File: src/rtl/bip_multicycle_control_if.sv
// Bus between program memory / datapath and the BIP multi-cycle control unit.
// The control unit attaches through the slave modport; the driver of run/opcode uses master.
interface bip_multicycle_control_if #(
    parameter int unsigned OPCODE_LENGTH = 5,
    parameter int unsigned COUNT_WIDTH   = 16
);
    logic                     i_enable;
    logic [OPCODE_LENGTH-1:0] i_opcode;
    logic                     o_wrPC;
    logic                     o_wrACC;
    logic [1:0]               o_selA;
    logic                     o_selB;
    logic [OPCODE_LENGTH-1:0] o_opcode;
    logic                     o_wrRAM;
    logic                     o_rdRAM;
    logic [2:0]               o_state;
    logic                     o_halted;
    logic                     o_illegal;
    logic [COUNT_WIDTH-1:0]   o_instr_count;

    modport master (
        output i_enable, i_opcode,
        input  o_wrPC, o_wrACC, o_selA, o_selB, o_opcode, o_wrRAM, o_rdRAM,
               o_state, o_halted, o_illegal, o_instr_count
    );

    modport slave (
        input  i_enable, i_opcode,
        output o_wrPC, o_wrACC, o_selA, o_selB, o_opcode, o_wrRAM, o_rdRAM,
               o_state, o_halted, o_illegal, o_instr_count
    );
endinterface

File: src/rtl/bip_multicycle_control.sv
// Multi-cycle BIP control unit: FETCH, DECODE, optional RAM wait states, EXEC.
// Moore outputs decoded from the state and the latched opcode; saturating retired-instruction counter.
module bip_multicycle_control #(
    parameter int unsigned OPCODE_LENGTH   = 5,
    parameter int unsigned RAM_WAIT_CYCLES = 1,
    parameter int unsigned COUNT_WIDTH     = 16
) (
    input logic                     i_clock,
    input logic                     i_reset,
    bip_multicycle_control_if.slave bus
);
    typedef enum logic [2:0] {
        IDLE   = 3'd0,
        FETCH  = 3'd1,
        DECODE = 3'd2,
        MEM    = 3'd3,
        EXEC   = 3'd4,
        HALT   = 3'd5
    } state_t;

    localparam logic [OPCODE_LENGTH-1:0] OP_HLT  = OPCODE_LENGTH'(0);
    localparam logic [OPCODE_LENGTH-1:0] OP_STO  = OPCODE_LENGTH'(1);
    localparam logic [OPCODE_LENGTH-1:0] OP_LD   = OPCODE_LENGTH'(2);
    localparam logic [OPCODE_LENGTH-1:0] OP_LDI  = OPCODE_LENGTH'(3);
    localparam logic [OPCODE_LENGTH-1:0] OP_ADD  = OPCODE_LENGTH'(4);
    localparam logic [OPCODE_LENGTH-1:0] OP_ADDI = OPCODE_LENGTH'(5);
    localparam logic [OPCODE_LENGTH-1:0] OP_SUB  = OPCODE_LENGTH'(6);
    localparam logic [OPCODE_LENGTH-1:0] OP_SUBI = OPCODE_LENGTH'(7);
    localparam logic [3:0]               WAIT_LOAD = 4'(RAM_WAIT_CYCLES);

    state_t                   state_q, state_d;
    logic [OPCODE_LENGTH-1:0] op_q, op_d;
    logic [3:0]               wait_q, wait_d;
    logic [COUNT_WIDTH-1:0]   cnt_q, cnt_d;

    logic       dec_hlt;
    logic       dec_sto;
    logic       dec_mem;
    logic       dec_wracc;
    logic [1:0] dec_sel_a;
    logic       dec_sel_b;
    logic       dec_illegal;

    // Any opcode outside the map, including any set bit above bit 4, is illegal.
    always_comb begin
        dec_hlt     = 1'b0;
        dec_sto     = 1'b0;
        dec_mem     = 1'b0;
        dec_wracc   = 1'b0;
        dec_sel_a   = 2'b00;
        dec_sel_b   = 1'b0;
        dec_illegal = 1'b0;
        case (op_q)
            OP_HLT:  dec_hlt = 1'b1;
            OP_STO:  dec_sto = 1'b1;
            OP_LD: begin
                dec_mem   = 1'b1;
                dec_wracc = 1'b1;
                dec_sel_a = 2'b00;
            end
            OP_LDI: begin
                dec_wracc = 1'b1;
                dec_sel_a = 2'b01;
            end
            OP_ADD, OP_SUB: begin
                dec_mem   = 1'b1;
                dec_wracc = 1'b1;
                dec_sel_a = 2'b10;
            end
            OP_ADDI, OP_SUBI: begin
                dec_wracc = 1'b1;
                dec_sel_a = 2'b10;
                dec_sel_b = 1'b1;
            end
            default: dec_illegal = 1'b1;
        endcase
    end

    always_ff @(posedge i_clock or posedge i_reset) begin
        if (i_reset) begin
            state_q <= IDLE;
            op_q    <= '0;
            wait_q  <= '0;
            cnt_q   <= '0;
        end else begin
            state_q <= state_d;
            op_q    <= op_d;
            wait_q  <= wait_d;
            cnt_q   <= cnt_d;
        end
    end

    always_comb begin
        state_d = state_q;
        op_d    = op_q;
        wait_d  = wait_q;
        cnt_d   = cnt_q;
        case (state_q)
            IDLE: begin
                if (bus.i_enable) state_d = FETCH;
            end
            FETCH: begin
                op_d    = bus.i_opcode;
                state_d = DECODE;
            end
            DECODE: begin
                if (dec_hlt) begin
                    state_d = HALT;
                end else if (dec_mem) begin
                    state_d = MEM;
                    wait_d  = WAIT_LOAD;
                end else begin
                    state_d = EXEC;
                end
            end
            MEM: begin
                wait_d = wait_q - 4'd1;
                if (wait_q == 4'd1) state_d = EXEC;
            end
            EXEC: begin
                if (cnt_q != '1) cnt_d = cnt_q + COUNT_WIDTH'(1);
                state_d = bus.i_enable ? FETCH : IDLE;
            end
            HALT:    state_d = HALT;
            default: state_d = IDLE;
        endcase
    end

    always_comb begin
        bus.o_wrPC        = 1'b0;
        bus.o_wrACC       = 1'b0;
        bus.o_selA        = 2'b00;
        bus.o_selB        = 1'b0;
        bus.o_opcode      = '0;
        bus.o_wrRAM       = 1'b0;
        bus.o_rdRAM       = 1'b0;
        bus.o_halted      = 1'b0;
        bus.o_illegal     = 1'b0;
        bus.o_state       = state_q;
        bus.o_instr_count = cnt_q;
        case (state_q)
            DECODE: begin
                bus.o_selA   = dec_sel_a;
                bus.o_selB   = dec_sel_b;
                bus.o_opcode = op_q;
            end
            MEM: begin
                bus.o_selA   = dec_sel_a;
                bus.o_selB   = dec_sel_b;
                bus.o_opcode = op_q;
                bus.o_rdRAM  = 1'b1;
            end
            EXEC: begin
                bus.o_selA    = dec_sel_a;
                bus.o_selB    = dec_sel_b;
                bus.o_opcode  = op_q;
                bus.o_wrPC    = 1'b1;
                bus.o_wrACC   = dec_wracc;
                bus.o_wrRAM   = dec_sto;
                bus.o_illegal = dec_illegal;
            end
            HALT:    bus.o_halted = 1'b1;
            default: ;
        endcase
    end
endmodule

File: src/flat_wrapper.sv
// flat-port wrapper written by rule: the top's interface ports become plain ports
module bip_multicycle_control_flat 
#(
    parameter int unsigned OPCODE_LENGTH   = 5,
    parameter int unsigned RAM_WAIT_CYCLES = 1,
    parameter int unsigned COUNT_WIDTH     = 16
)
  (i_clock, i_reset, bus_i_enable, bus_i_opcode, bus_o_wrPC, bus_o_wrACC, bus_o_selA, bus_o_selB, bus_o_opcode, bus_o_wrRAM, bus_o_rdRAM, bus_o_state, bus_o_halted, bus_o_illegal, bus_o_instr_count);
  bip_multicycle_control_if #(.OPCODE_LENGTH(OPCODE_LENGTH), .COUNT_WIDTH(COUNT_WIDTH)) bus_i ();
  input logic i_clock;
  input logic i_reset;
  input wire logic [$bits(bus_i.i_enable)-1:0] bus_i_enable;
  input wire logic [$bits(bus_i.i_opcode)-1:0] bus_i_opcode;
  output wire logic [$bits(bus_i.o_wrPC)-1:0] bus_o_wrPC;
  output wire logic [$bits(bus_i.o_wrACC)-1:0] bus_o_wrACC;
  output wire logic [$bits(bus_i.o_selA)-1:0] bus_o_selA;
  output wire logic [$bits(bus_i.o_selB)-1:0] bus_o_selB;
  output wire logic [$bits(bus_i.o_opcode)-1:0] bus_o_opcode;
  output wire logic [$bits(bus_i.o_wrRAM)-1:0] bus_o_wrRAM;
  output wire logic [$bits(bus_i.o_rdRAM)-1:0] bus_o_rdRAM;
  output wire logic [$bits(bus_i.o_state)-1:0] bus_o_state;
  output wire logic [$bits(bus_i.o_halted)-1:0] bus_o_halted;
  output wire logic [$bits(bus_i.o_illegal)-1:0] bus_o_illegal;
  output wire logic [$bits(bus_i.o_instr_count)-1:0] bus_o_instr_count;
  assign bus_i.i_enable = bus_i_enable;
  assign bus_i.i_opcode = bus_i_opcode;
  assign bus_o_wrPC = bus_i.o_wrPC;
  assign bus_o_wrACC = bus_i.o_wrACC;
  assign bus_o_selA = bus_i.o_selA;
  assign bus_o_selB = bus_i.o_selB;
  assign bus_o_opcode = bus_i.o_opcode;
  assign bus_o_wrRAM = bus_i.o_wrRAM;
  assign bus_o_rdRAM = bus_i.o_rdRAM;
  assign bus_o_state = bus_i.o_state;
  assign bus_o_halted = bus_i.o_halted;
  assign bus_o_illegal = bus_i.o_illegal;
  assign bus_o_instr_count = bus_i.o_instr_count;
  bip_multicycle_control #(.OPCODE_LENGTH(OPCODE_LENGTH), .RAM_WAIT_CYCLES(RAM_WAIT_CYCLES), .COUNT_WIDTH(COUNT_WIDTH)) u_core (.i_clock(i_clock), .i_reset(i_reset), .bus(bus_i));
endmodule
File: config.mk
export PLATFORM = asap7
export DESIGN_NAME = bip_multicycle_control_flat
export DESIGN_NICKNAME = d
export VERILOG_FILES = /design/src/rtl/bip_multicycle_control_if.sv /design/src/rtl/bip_multicycle_control.sv /design/src/flat_wrapper.sv
export SDC_FILE = /design/constraint.sdc
export NUM_CORES = 1
export LEC_CHECK = 0
export BUFFER_PORTS_ARGS = -buffer_cell BUFx2_ASAP7_75t_R
export CAP_MARGIN = 20
export CORE_ASPECT_RATIO = 1.2
export CORE_MARGIN = 1.2
export CORE_UTILIZATION = 25
export CORNER = TC
export CTS_CLUSTER_SIZE = 14
export DETAILED_ROUTE_END_ITERATION = 10
export PLACE_DENSITY = 0.5
export SLEW_MARGIN = 20
export SYNTH_ARGS = -nofsm -noshare
export SYNTH_HDL_FRONTEND = slang
export SYNTH_SLANG_ARGS = --single-unit
File: constraint.sdc
# times in ps, capacitances in fF
create_clock -name i_clock -period 420 [get_ports i_clock]
set_input_delay 84 -clock i_clock [delete_from_list [all_inputs] [get_ports i_clock]]
set_output_delay 84 -clock i_clock [all_outputs]
set_load 5 [all_outputs]
# Word level (Yosys, flattened, before mapping)

Index checks and enable logic that the tools add are counted.

Logic and storage cells: 61
Output and inout bits: 33
Register bits after elaboration: 28

Mux-type cells: 25
Reduce and logical (&&, ||, !) cells: 12
$add $sub $neg: 2
Eq/ne operators: 18

Operators with widths:

| cell                                                                   | count |
|---|---|
| 5-bit by 3-bit equality test with 1-bit output (second input constant) | 4 |
| 3-bit one-hot mux with 6 select lines                                  | 1 |
| 16-bit by 1-bit adder with 16-bit output (second input constant)       | 1 |
| 16-bit != test (second input constant)                                 | 1 |
| 1-bit two-way mux                                                      | 14 |
| 3-bit two-way mux                                                      | 4 |
| 5-bit by 2-bit equality test with 1-bit output (second input constant) | 2 |
| 4-bit two-way mux                                                      | 2 |
| 4-bit one-hot mux with 2 select lines                                  | 1 |
| 8-bit OR reduction                                                     | 1 |
| 3-bit by 2-bit equality test with 1-bit output (second input constant) | 2 |
| 3-bit equality test (second input constant)                            | 2 |
| 3-bit OR reduction                                                     | 2 |
| 6-bit OR reduction                                                     | 1 |
| 5-bit by 1-bit equality test with 1-bit output (second input constant) | 1 |
| 5-bit zero test                                                        | 1 |
| 5-bit two-way mux                                                      | 1 |
| 4-bit by 1-bit equality test with 1-bit output (second input constant) | 1 |
| 2-bit by 1-bit != test with 1-bit output (second input constant)       | 2 |
| 2-bit != test (second input constant)                                  | 2 |
| 2-bit one-hot mux with 2 select lines                                  | 1 |
| 2-bit AND reduction                                                    | 2 |
| 4-bit OR reduction                                                     | 1 |
| 4-bit by 1-bit subtractor with 4-bit output (second input constant)    | 1 |
| other kinds (6)                                                        | 6 |

# Depth between registers and ports, before layout

Gate-level depths: netlist of the first run.

Depth after elaboration: 6
Depth in mapped cells: 7
Depth with buffers taken out: 5

# Worst setup path after synthesis of the first run

No wires, ideal clock.

Path kind: flip-flop to output port
From: register u_core.state_q[1] (netlist: u_core.bus.o_state[1])
To: output port bus_o_selA[1]
Buffers on the path: 1
Cell stages (with the launch flop): 7
Setup slack: 76.2 ps
Arrival: 259.8 ps
Cell sequence: DFFASRHQNx1 INVx2 OR3x2 INVx3 BUFx12f OR2x6 AND4x1

Word-level cells in the longest chain between the ends: 3
Elaborated cells on any way between the ends: 5

RTL lines:

| what                                                                                  | line                          | text |
|---|---|---|
| start, declared                                                                       | bip_multicycle_control.sv:31  | `state_t state_q, state_d;` |
| start signal, assigned                                                                | bip_multicycle_control.sv:86  | `state_q <= state_d;` |
| 3-bit by 2-bit equality test with 1-bit output or 3-bit equality test (tied branches) | bip_multicycle_control.sv:141 | `case (state_q)` |
| 3-bit OR reduction (no source line) (*)                                               | -                             |  |
| 2-bit two-way mux (*)                                                                 | bip_multicycle_control.sv:141 |  |
| end, declared                                                                         | flat_wrapper.sv:16            | `output wire logic [$bits(bus_i.o_selA)-1:0] bus_o_selA;` |

Every way passes the cells marked *; elsewhere a longest branch is shown, timed or not.

# Worst setup path in the final report of the first run

Same ends and word-level chain as after synthesis.

==> impl_metrics.env, run 1 <==
export IMPL_cts_buffers=3
export IMPL_clock_skew_ps=6.64
export IMPL_yosys_area_share_simple_pct=25.6
export IMPL_ys_seq_area_share_pct=43.7
export IMPL_grt_usage_pct=4.23
export IMPL_grt_pass1_wl_um=839
export IMPL_fin_area_um2=30.9
export IMPL_yosysWarnings=1
export IMPL_grt_overflow_total=0
export IMPL_syn_avg_cell_area_um2=0.141
export IMPL_m4_length_um=44
export IMPL_max_freq_ghz=2.51
export IMPL_drc=0
export IMPL_n_antenna_cell=0
export IMPL_ant_nets=0
export IMPL_htree_levels=1
export IMPL_drive_gt1_share_pct=37.9
export IMPL_ff2ff_setup_slack_ps=149
export IMPL_finalWeightedCongestion=0.519
export IMPL_wl_m3_um=253
export IMPL_synth_xor_area_share_pct=8.70
export IMPL_cts_hold_buf=0
export IMPL_viasPerCell=5.51
export IMPL_setup_worst_path_start="u_core.bus.o_state[1]"
export IMPL_clockBufferDepth=2
export IMPL_io_pin_count=41
export IMPL_start_kind="register"
export IMPL_initial_utilization_pct=25.9
export IMPL_rr_endpoint="u_core.bus.o_instr_count[10]"
export IMPL_first_pass_iters=3
export IMPL_fin_crit_sh_pct=95.0
export IMPL_vias=1769
export IMPL_ys_types=32
export IMPL_power_leakage_nw=22.4
export IMPL_synthAdderAreaFrac_pct=0
export IMPL_grt_max_degree=29
export IMPL_dieWidth_um=11.4
export IMPL_cp_data_required_time_ps=336
export IMPL_hpwl_um=400
export IMPL_relSlewSlack_pct=73.0
export IMPL_cp_max_fo=15
export IMPL_wl_um=515
export IMPL_portBuffers=40
export IMPL_cts_num_sinks=28
export IMPL_crit_family="simple AND/OR/NAND/NOR gates"
export IMPL_ff2ff_path_depth=4
export IMPL_die_area_um2=150
export IMPL_syn_to_final_growth_pct=27.3
export IMPL_finalNetCount=252
export IMPL_max_cap_violations=0
export IMPL_syn_inst=172
export IMPL_rsz0062_at_grt="false"
export IMPL_coreArea_um2=93.8
export IMPL_path_buf_inv=3
export IMPL_final_util_pct=33.0
export IMPL_die_height_um=13.2
export IMPL_hold_path_class="in -> async"
export IMPL_place_area_um2=30.1
export IMPL_finalSetupViolations=0
export IMPL_top_layer_used="M5"
export IMPL_critPathArrivalTime_ps=315
export IMPL_fin_crit_ps=399
export IMPL_clockRootBuffer="BUFx2"
export IMPL_post_drt_wl_per_cell_um=1.60
export IMPL_nFillCells=462
export IMPL_setup_tns_ps=0
export IMPL_clk_pin_slew_ps=51
export IMPL_p_per_area_nw_per_um2=11100
export IMPL_ir_drop_v=0.00246
export IMPL_tightest_slew_ps=86.4
export IMPL_wl_m2_um=201
export IMPL_final_hold_viol_count=0
export IMPL_worstSetupPathType="reg -> out"
export IMPL_crit_chain="INVx2 > OR3x2 > INVx4 > OR2x6 > AND4x1 > BUFx2"
export IMPL_clkLatencyLatePin_ps=54
export IMPL_grt_pass1_vias=1709
export IMPL_first_iter_violations=15
export IMPL_slowest_delay_ps=82
export IMPL_outcome="completed"
export IMPL_synth_comb_area_leader="simple AND/OR/NAND/NOR gates"
export IMPL_crit_slowest_cell="DFFASRHQNx1"
export IMPL_ys_ff_latch=28
export IMPL_syn_area_um2=24.3
export IMPL_rows=39
export IMPL_cts_tree="done"
export IMPL_critPathCaptureType="output port"
export IMPL_synth_compound_area_share_pct=13.1
export IMPL_slew_violations=0
export IMPL_timing_hold_ws_ps=37.5
export IMPL_r2r_start="u_core.bus.o_instr_count[2]"
## worst reg2reg max path: cells and delay by family (launching register included)
| kind | cells | stage delay, ps |
|---|---|---|
| xor+xnor | 1 | 16 |
| flops | 1 | 82 |
| simple gates | 3 | 155 |
## power by group
group          internal [mW]  switching, mW  total (mW)  leakage (nW)
registers             0.0920         0.0299       0.122          4.45
clock network         0.0154         0.0245      0.0399         0.443
logic                 0.0800          0.103       0.183          17.5
total                  0.187          0.157       0.345          22.4
## synthesized netlist by cell type, drive strengths merged
master / instances / area [um^2]
INV: 31 / 1.44
DFFASRHQN: 28 / 10.6
XNOR2: 13 / 2.11
NAND2: 10 / 0.875
NOR2: 10 / 0.875
AND2: 8 / 0.700
OA21: 8 / 0.816
OR3: 8 / 0.714
AND3: 6 / 0.525
AO21: 6 / 0.525
OA211: 6 / 0.700
OR4: 6 / 0.627
AND5: 5 / 0.583
BUF: 5 / 0.700
AND4: 4 / 0.408
OR2: 4 / 0.437
OR5: 4 / 0.467
AOI21: 3 / 0.350
OAI21: 3 / 0.350
AO221: 1 / 0.146
OA22: 1 / 0.146
OAI22: 1 / 0.146
TIEHI: 1 / 0.0437
## worst max-delay path by stage
stage	endpoint	slack, ps	depth (start not counted)
2_1_floorplan	bus_o_selA[1]	76	6
3_3_place_gp	bus_o_selA[1]	79	6
3_5_place_dp	bus_o_selA[0]	75	6
4_1_cts	bus_o_selA[1]	4	6
5_1_grt	bus_o_selA[1]	9	6
6_report	bus_o_selA[1]	21	6
## per-stage QoR
stage,cells,worst slack [ps],total power [mW]
6_report,321,21.0,0.345
5_1_grt,321,8.79,0.361
4_1_cts,317,4.24,0.345
3_5_place_dp,313,74.9,0.306
3_3_place_gp,313,79.5,0.306
2_1_floorplan,199,76.2,0.275
## flip-flops by register name (all words and copies together), names as in the netlist
name	flops
u_core.bus.o_state	3
u_core.op_q	5
u_core.bus.o_instr_count	16
u_core.wait_q	4
## cell usage in the layout, fill, tap and decap left out, types with 7 or more instances in the layout
| cell type | Yosys | final |
|---|---|---|
| DFFASRHQNx1 | 28 | 28 |
| TIEHIx1 | 1 | 28 |
| OR3x1 | 7 | 7 |
| INVx1 | 28 | 28 |
| BUFx2 | 2 | 43 |
| NAND2x1 | 10 | 10 |
| NOR2x1 | 10 | 10 |
| XNOR2x2 | 11 | 11 |
| OA21x2 | 8 | 8 |
| AND2x2 | 8 | 8 |
## metal layers
layer  up-vias  track usage, %
M7           -               0
M6           0               0
M5           0            1.47
M4          20            1.82
M3          75            8.45
M2         986            8.92
M1         688               -
## final cells by class
class | count | area [um^2] | area share (%)
clock buffers | 4 | 0.394 | 1.27
inverters | 31 | 1.46 | 4.71
multi-input cells | 107 | 11.5 | 37.2
flip-flops and latches | 28 | 10.6 | 34.3
well taps | 78 | 2.27 | 7.35
tie cells | 28 | 1.22 | 3.96
repair buffers | 45 | 3.47 | 11.2
## timing repair
item                       in CTS  in global routing
resized for setup               0                  1
setup buffers                   0                  2
setup endpoints to repair       0                  3
## cells by family (layout without fill, tap and decap cells)
kind of cell	count (synthesis)	in the layout
AOI/OAI and AO/OA	29	29
buffers and inverters	36	80
other	1	28
DFF	28	28
xor gates and xnor gates	13	13
and+or+nand+nor	65	65
(Power assumes the default switching activity.)
==> inputs of run 2 (changes only) <==
--- a/config.mk
+++ b/config.mk
@@ -7,7 +7,6 @@
 export LEC_CHECK = 0
 export BUFFER_PORTS_ARGS = -buffer_cell BUFx2_ASAP7_75t_R
 export CAP_MARGIN = 20
-export CORE_ASPECT_RATIO = 1.2
 export CORE_MARGIN = 1.2
 export CORE_UTILIZATION = 25
 export CORNER = TC
==> run 2 against run 1 <==
Net effect:
- sequential cell count did not move
- highest routed layer unchanged
- register-to-register slack barely moved
- largest cell class unchanged
- design area fell by 1.6%
- clock power is 21% lower
- worst hold slack better by 5.2 ps
==> impl_metrics.env, run 2 (synthesized netlist as in run 1, its figures left out) <==
export IMPL_crit_slowest_cell="DFFASRHQNx1"
export IMPL_final_hold_viol_count=0
export IMPL_max_cap_violations=0
export IMPL_crit_chain="INVx2 > OR3x2 > INVx3 > OR2x6 > AND4x1 > BUFx2"
export IMPL_grt_max_degree=29
export IMPL_cts_num_sinks=28
export IMPL_drive_gt1_share_pct=37.3
export IMPL_clk_pin_slew_ps=49
export IMPL_syn_to_final_growth_pct=25.2
export IMPL_finalNetCount=251
export IMPL_finalSetupViolations=0
export IMPL_setup_slack_ps=19.7
export IMPL_htree_levels=1
export IMPL_slew_violations=0
export IMPL_comb_power_share_pct=54.4
export IMPL_portBuffers=40
export IMPL_cp_max_fo=15
export IMPL_rows=35
export IMPL_start_kind="register"
export IMPL_seqPwrFrac_pct=36.2
export IMPL_ir_drop_v=0.00200
export IMPL_wl_um=524
export IMPL_post_drt_wl_per_cell_um=1.68
export IMPL_cts_tree="done"
export IMPL_mostFrequentLayoutCells="BUFx2 (43), INVx1 (28), DFFASRHQNx1 (28), TIEHIx1 (28), XNOR2x2 (11)"
export IMPL_clkLatencyLatePin_ps=53
export IMPL_timing_hold_ws_ps=42.7
export IMPL_n_antenna_cell=0
export IMPL_intPower_mw=0.179
export IMPL_initial_utilization_pct=26.3
export IMPL_place_area_um2=29.7
export IMPL_power_frac_clock_pct=9.4
export IMPL_fin_crit_ps=400
export IMPL_coreArea_um2=92.4
export IMPL_cts_hold_buf=0
export IMPL_final_common_cell="BUFx2"
export IMPL_drc=0
export IMPL_dpl_worst_slack_ps=61.2
export IMPL_grt_pass1_wl_um=842
export IMPL_cts_buffers=3
export IMPL_clockBufferDepth=2
export IMPL_first_iter_violations=65
export IMPL_io_pin_count=41
export IMPL_grt_pass1_vias=1663
export IMPL_cts_resized=0
export IMPL_clock_skew_ps=5.17
export IMPL_hpwl_um=403
export IMPL_hold_path_class="in -> reg"
export IMPL_wl_m2_um=237
export IMPL_largest_register_ffs=16
export IMPL_slowest_delay_ps=72
export IMPL_p_sw_share_pct=46.9
export IMPL_worstSetupPathType="reg -> out"
export IMPL_critPathCaptureType="output port"
export IMPL_dieWidth_um=12.3
export IMPL_die_area_um2=150
export IMPL_vias=1782
export IMPL_outcome="completed"
export IMPL_viasPerCell=5.73
export IMPL_die_height_um=12.3
export IMPL_critPathArrivalTime_ps=316
export IMPL_clockRootBuffer="BUFx2"
export IMPL_first_pass_iters=4
export IMPL_max_freq_ghz=2.50
export IMPL_switching_power_mw=0.158
export IMPL_tightest_slew_ps=98.1
export IMPL_fin_crit_sh_pct=95.3
export IMPL_wl_m3_um=232
export IMPL_power_leakage_nw=21.9
export IMPL_relSlewSlack_pct=69.3
export IMPL_cp_data_required_time_ps=336
export IMPL_ant_nets=0
export IMPL_rsz0062_at_grt="false"
export IMPL_setup_tns_ps=0
export IMPL_final_util_pct=32.9
export IMPL_p_per_area_nw_per_um2=11100
export IMPL_fin_area_um2=30.4
export IMPL_grt_overflow_total=0
export IMPL_m4_length_um=31
export IMPL_nFillCells=497
export IMPL_grt_usage_pct=4.34
export IMPL_finalWeightedCongestion=0.537
run 2: changes by cell type in the layout (fill, tap and decap cells not counted), sizes merged:
cell / delta
BUF: -2
run 2: cell type report:
cell class	instances	area (um^2)	area share [%]
Tap cell	70	2.04	6.71
Sequential cell	28	10.6	34.9
Clock buffer	3	0.219	0.719
Multi-Input combinational cell	107	11.5	37.8
Timing Repair Buffer	44	3.38	11.1
Tie cell	28	1.22	4.02
Inverter	31	1.44	4.74
run 2: final timing paths:
| check | start | to | cells after the start | slack (ps) |
|---|---|---|---|---|
| max reg2reg | u_core.bus.o_instr_count[1] | u_core.bus.o_instr_count[10] | 4 | 150 |
| min | bus_i_opcode[2] | u_core.op_q[2] | 2 | 43 |
| min reg2reg | u_core.bus.o_instr_count[15] | u_core.bus.o_instr_count[15] | 1 | 62 |
| max | u_core.bus.o_state[1] | bus_o_selA[0] | 6 | 20 |
| max in group asynchronous | i_reset | u_core.bus.o_instr_count[6] | 4 | 285 |
| min in group asynchronous | i_reset | u_core.bus.o_instr_count[12] | 2 | 43 |
run 2: per-stage QoR:
| stage | power, mW | std cells |
|---|---|---|
| global route | 0.351 | 311 |
| detailed placement | 0.305 | 304 |
| floorplan | 0.275 | 199 |
| CTS | 0.337 | 308 |
| finish | 0.337 | 311 |
| global placement | 0.305 | 304 |
run 2: what timing repair did:
action                     CTS  global route
setup buffers                1             1
hold endpoints to repair     0             0
setup endpoints to repair    3             3
run 2: worst max-delay path: cells and delay by family, from the launching register on:
| family | cells | cell delay (ps) |
|---|---|---|
| AND/OR/NAND/NOR | 3 | 112 |
| flip-flops | 1 | 72 |
| buffers and inverters | 3 | 76 |
run 2: routing by layer:
metal	GRT usage, %	vias up	share of wire, %
M7	0	-	0
M6	0	0	0
M5	1.29	0	4.2
M4	1.68	26	5.9
M3	8.07	73	44
M2	10.2	997	45
M1	-	686	-
run 2: power groups by stage:
stage                     Sequential, mW  Clock (mW)  Combinational [mW]
after floorplan                    0.120           0               0.155
after global placement             0.128           0               0.177
after detailed placement           0.128           0               0.177
after CTS                          0.123      0.0320               0.182
after global routing               0.125      0.0341               0.193
final                              0.122      0.0317               0.184
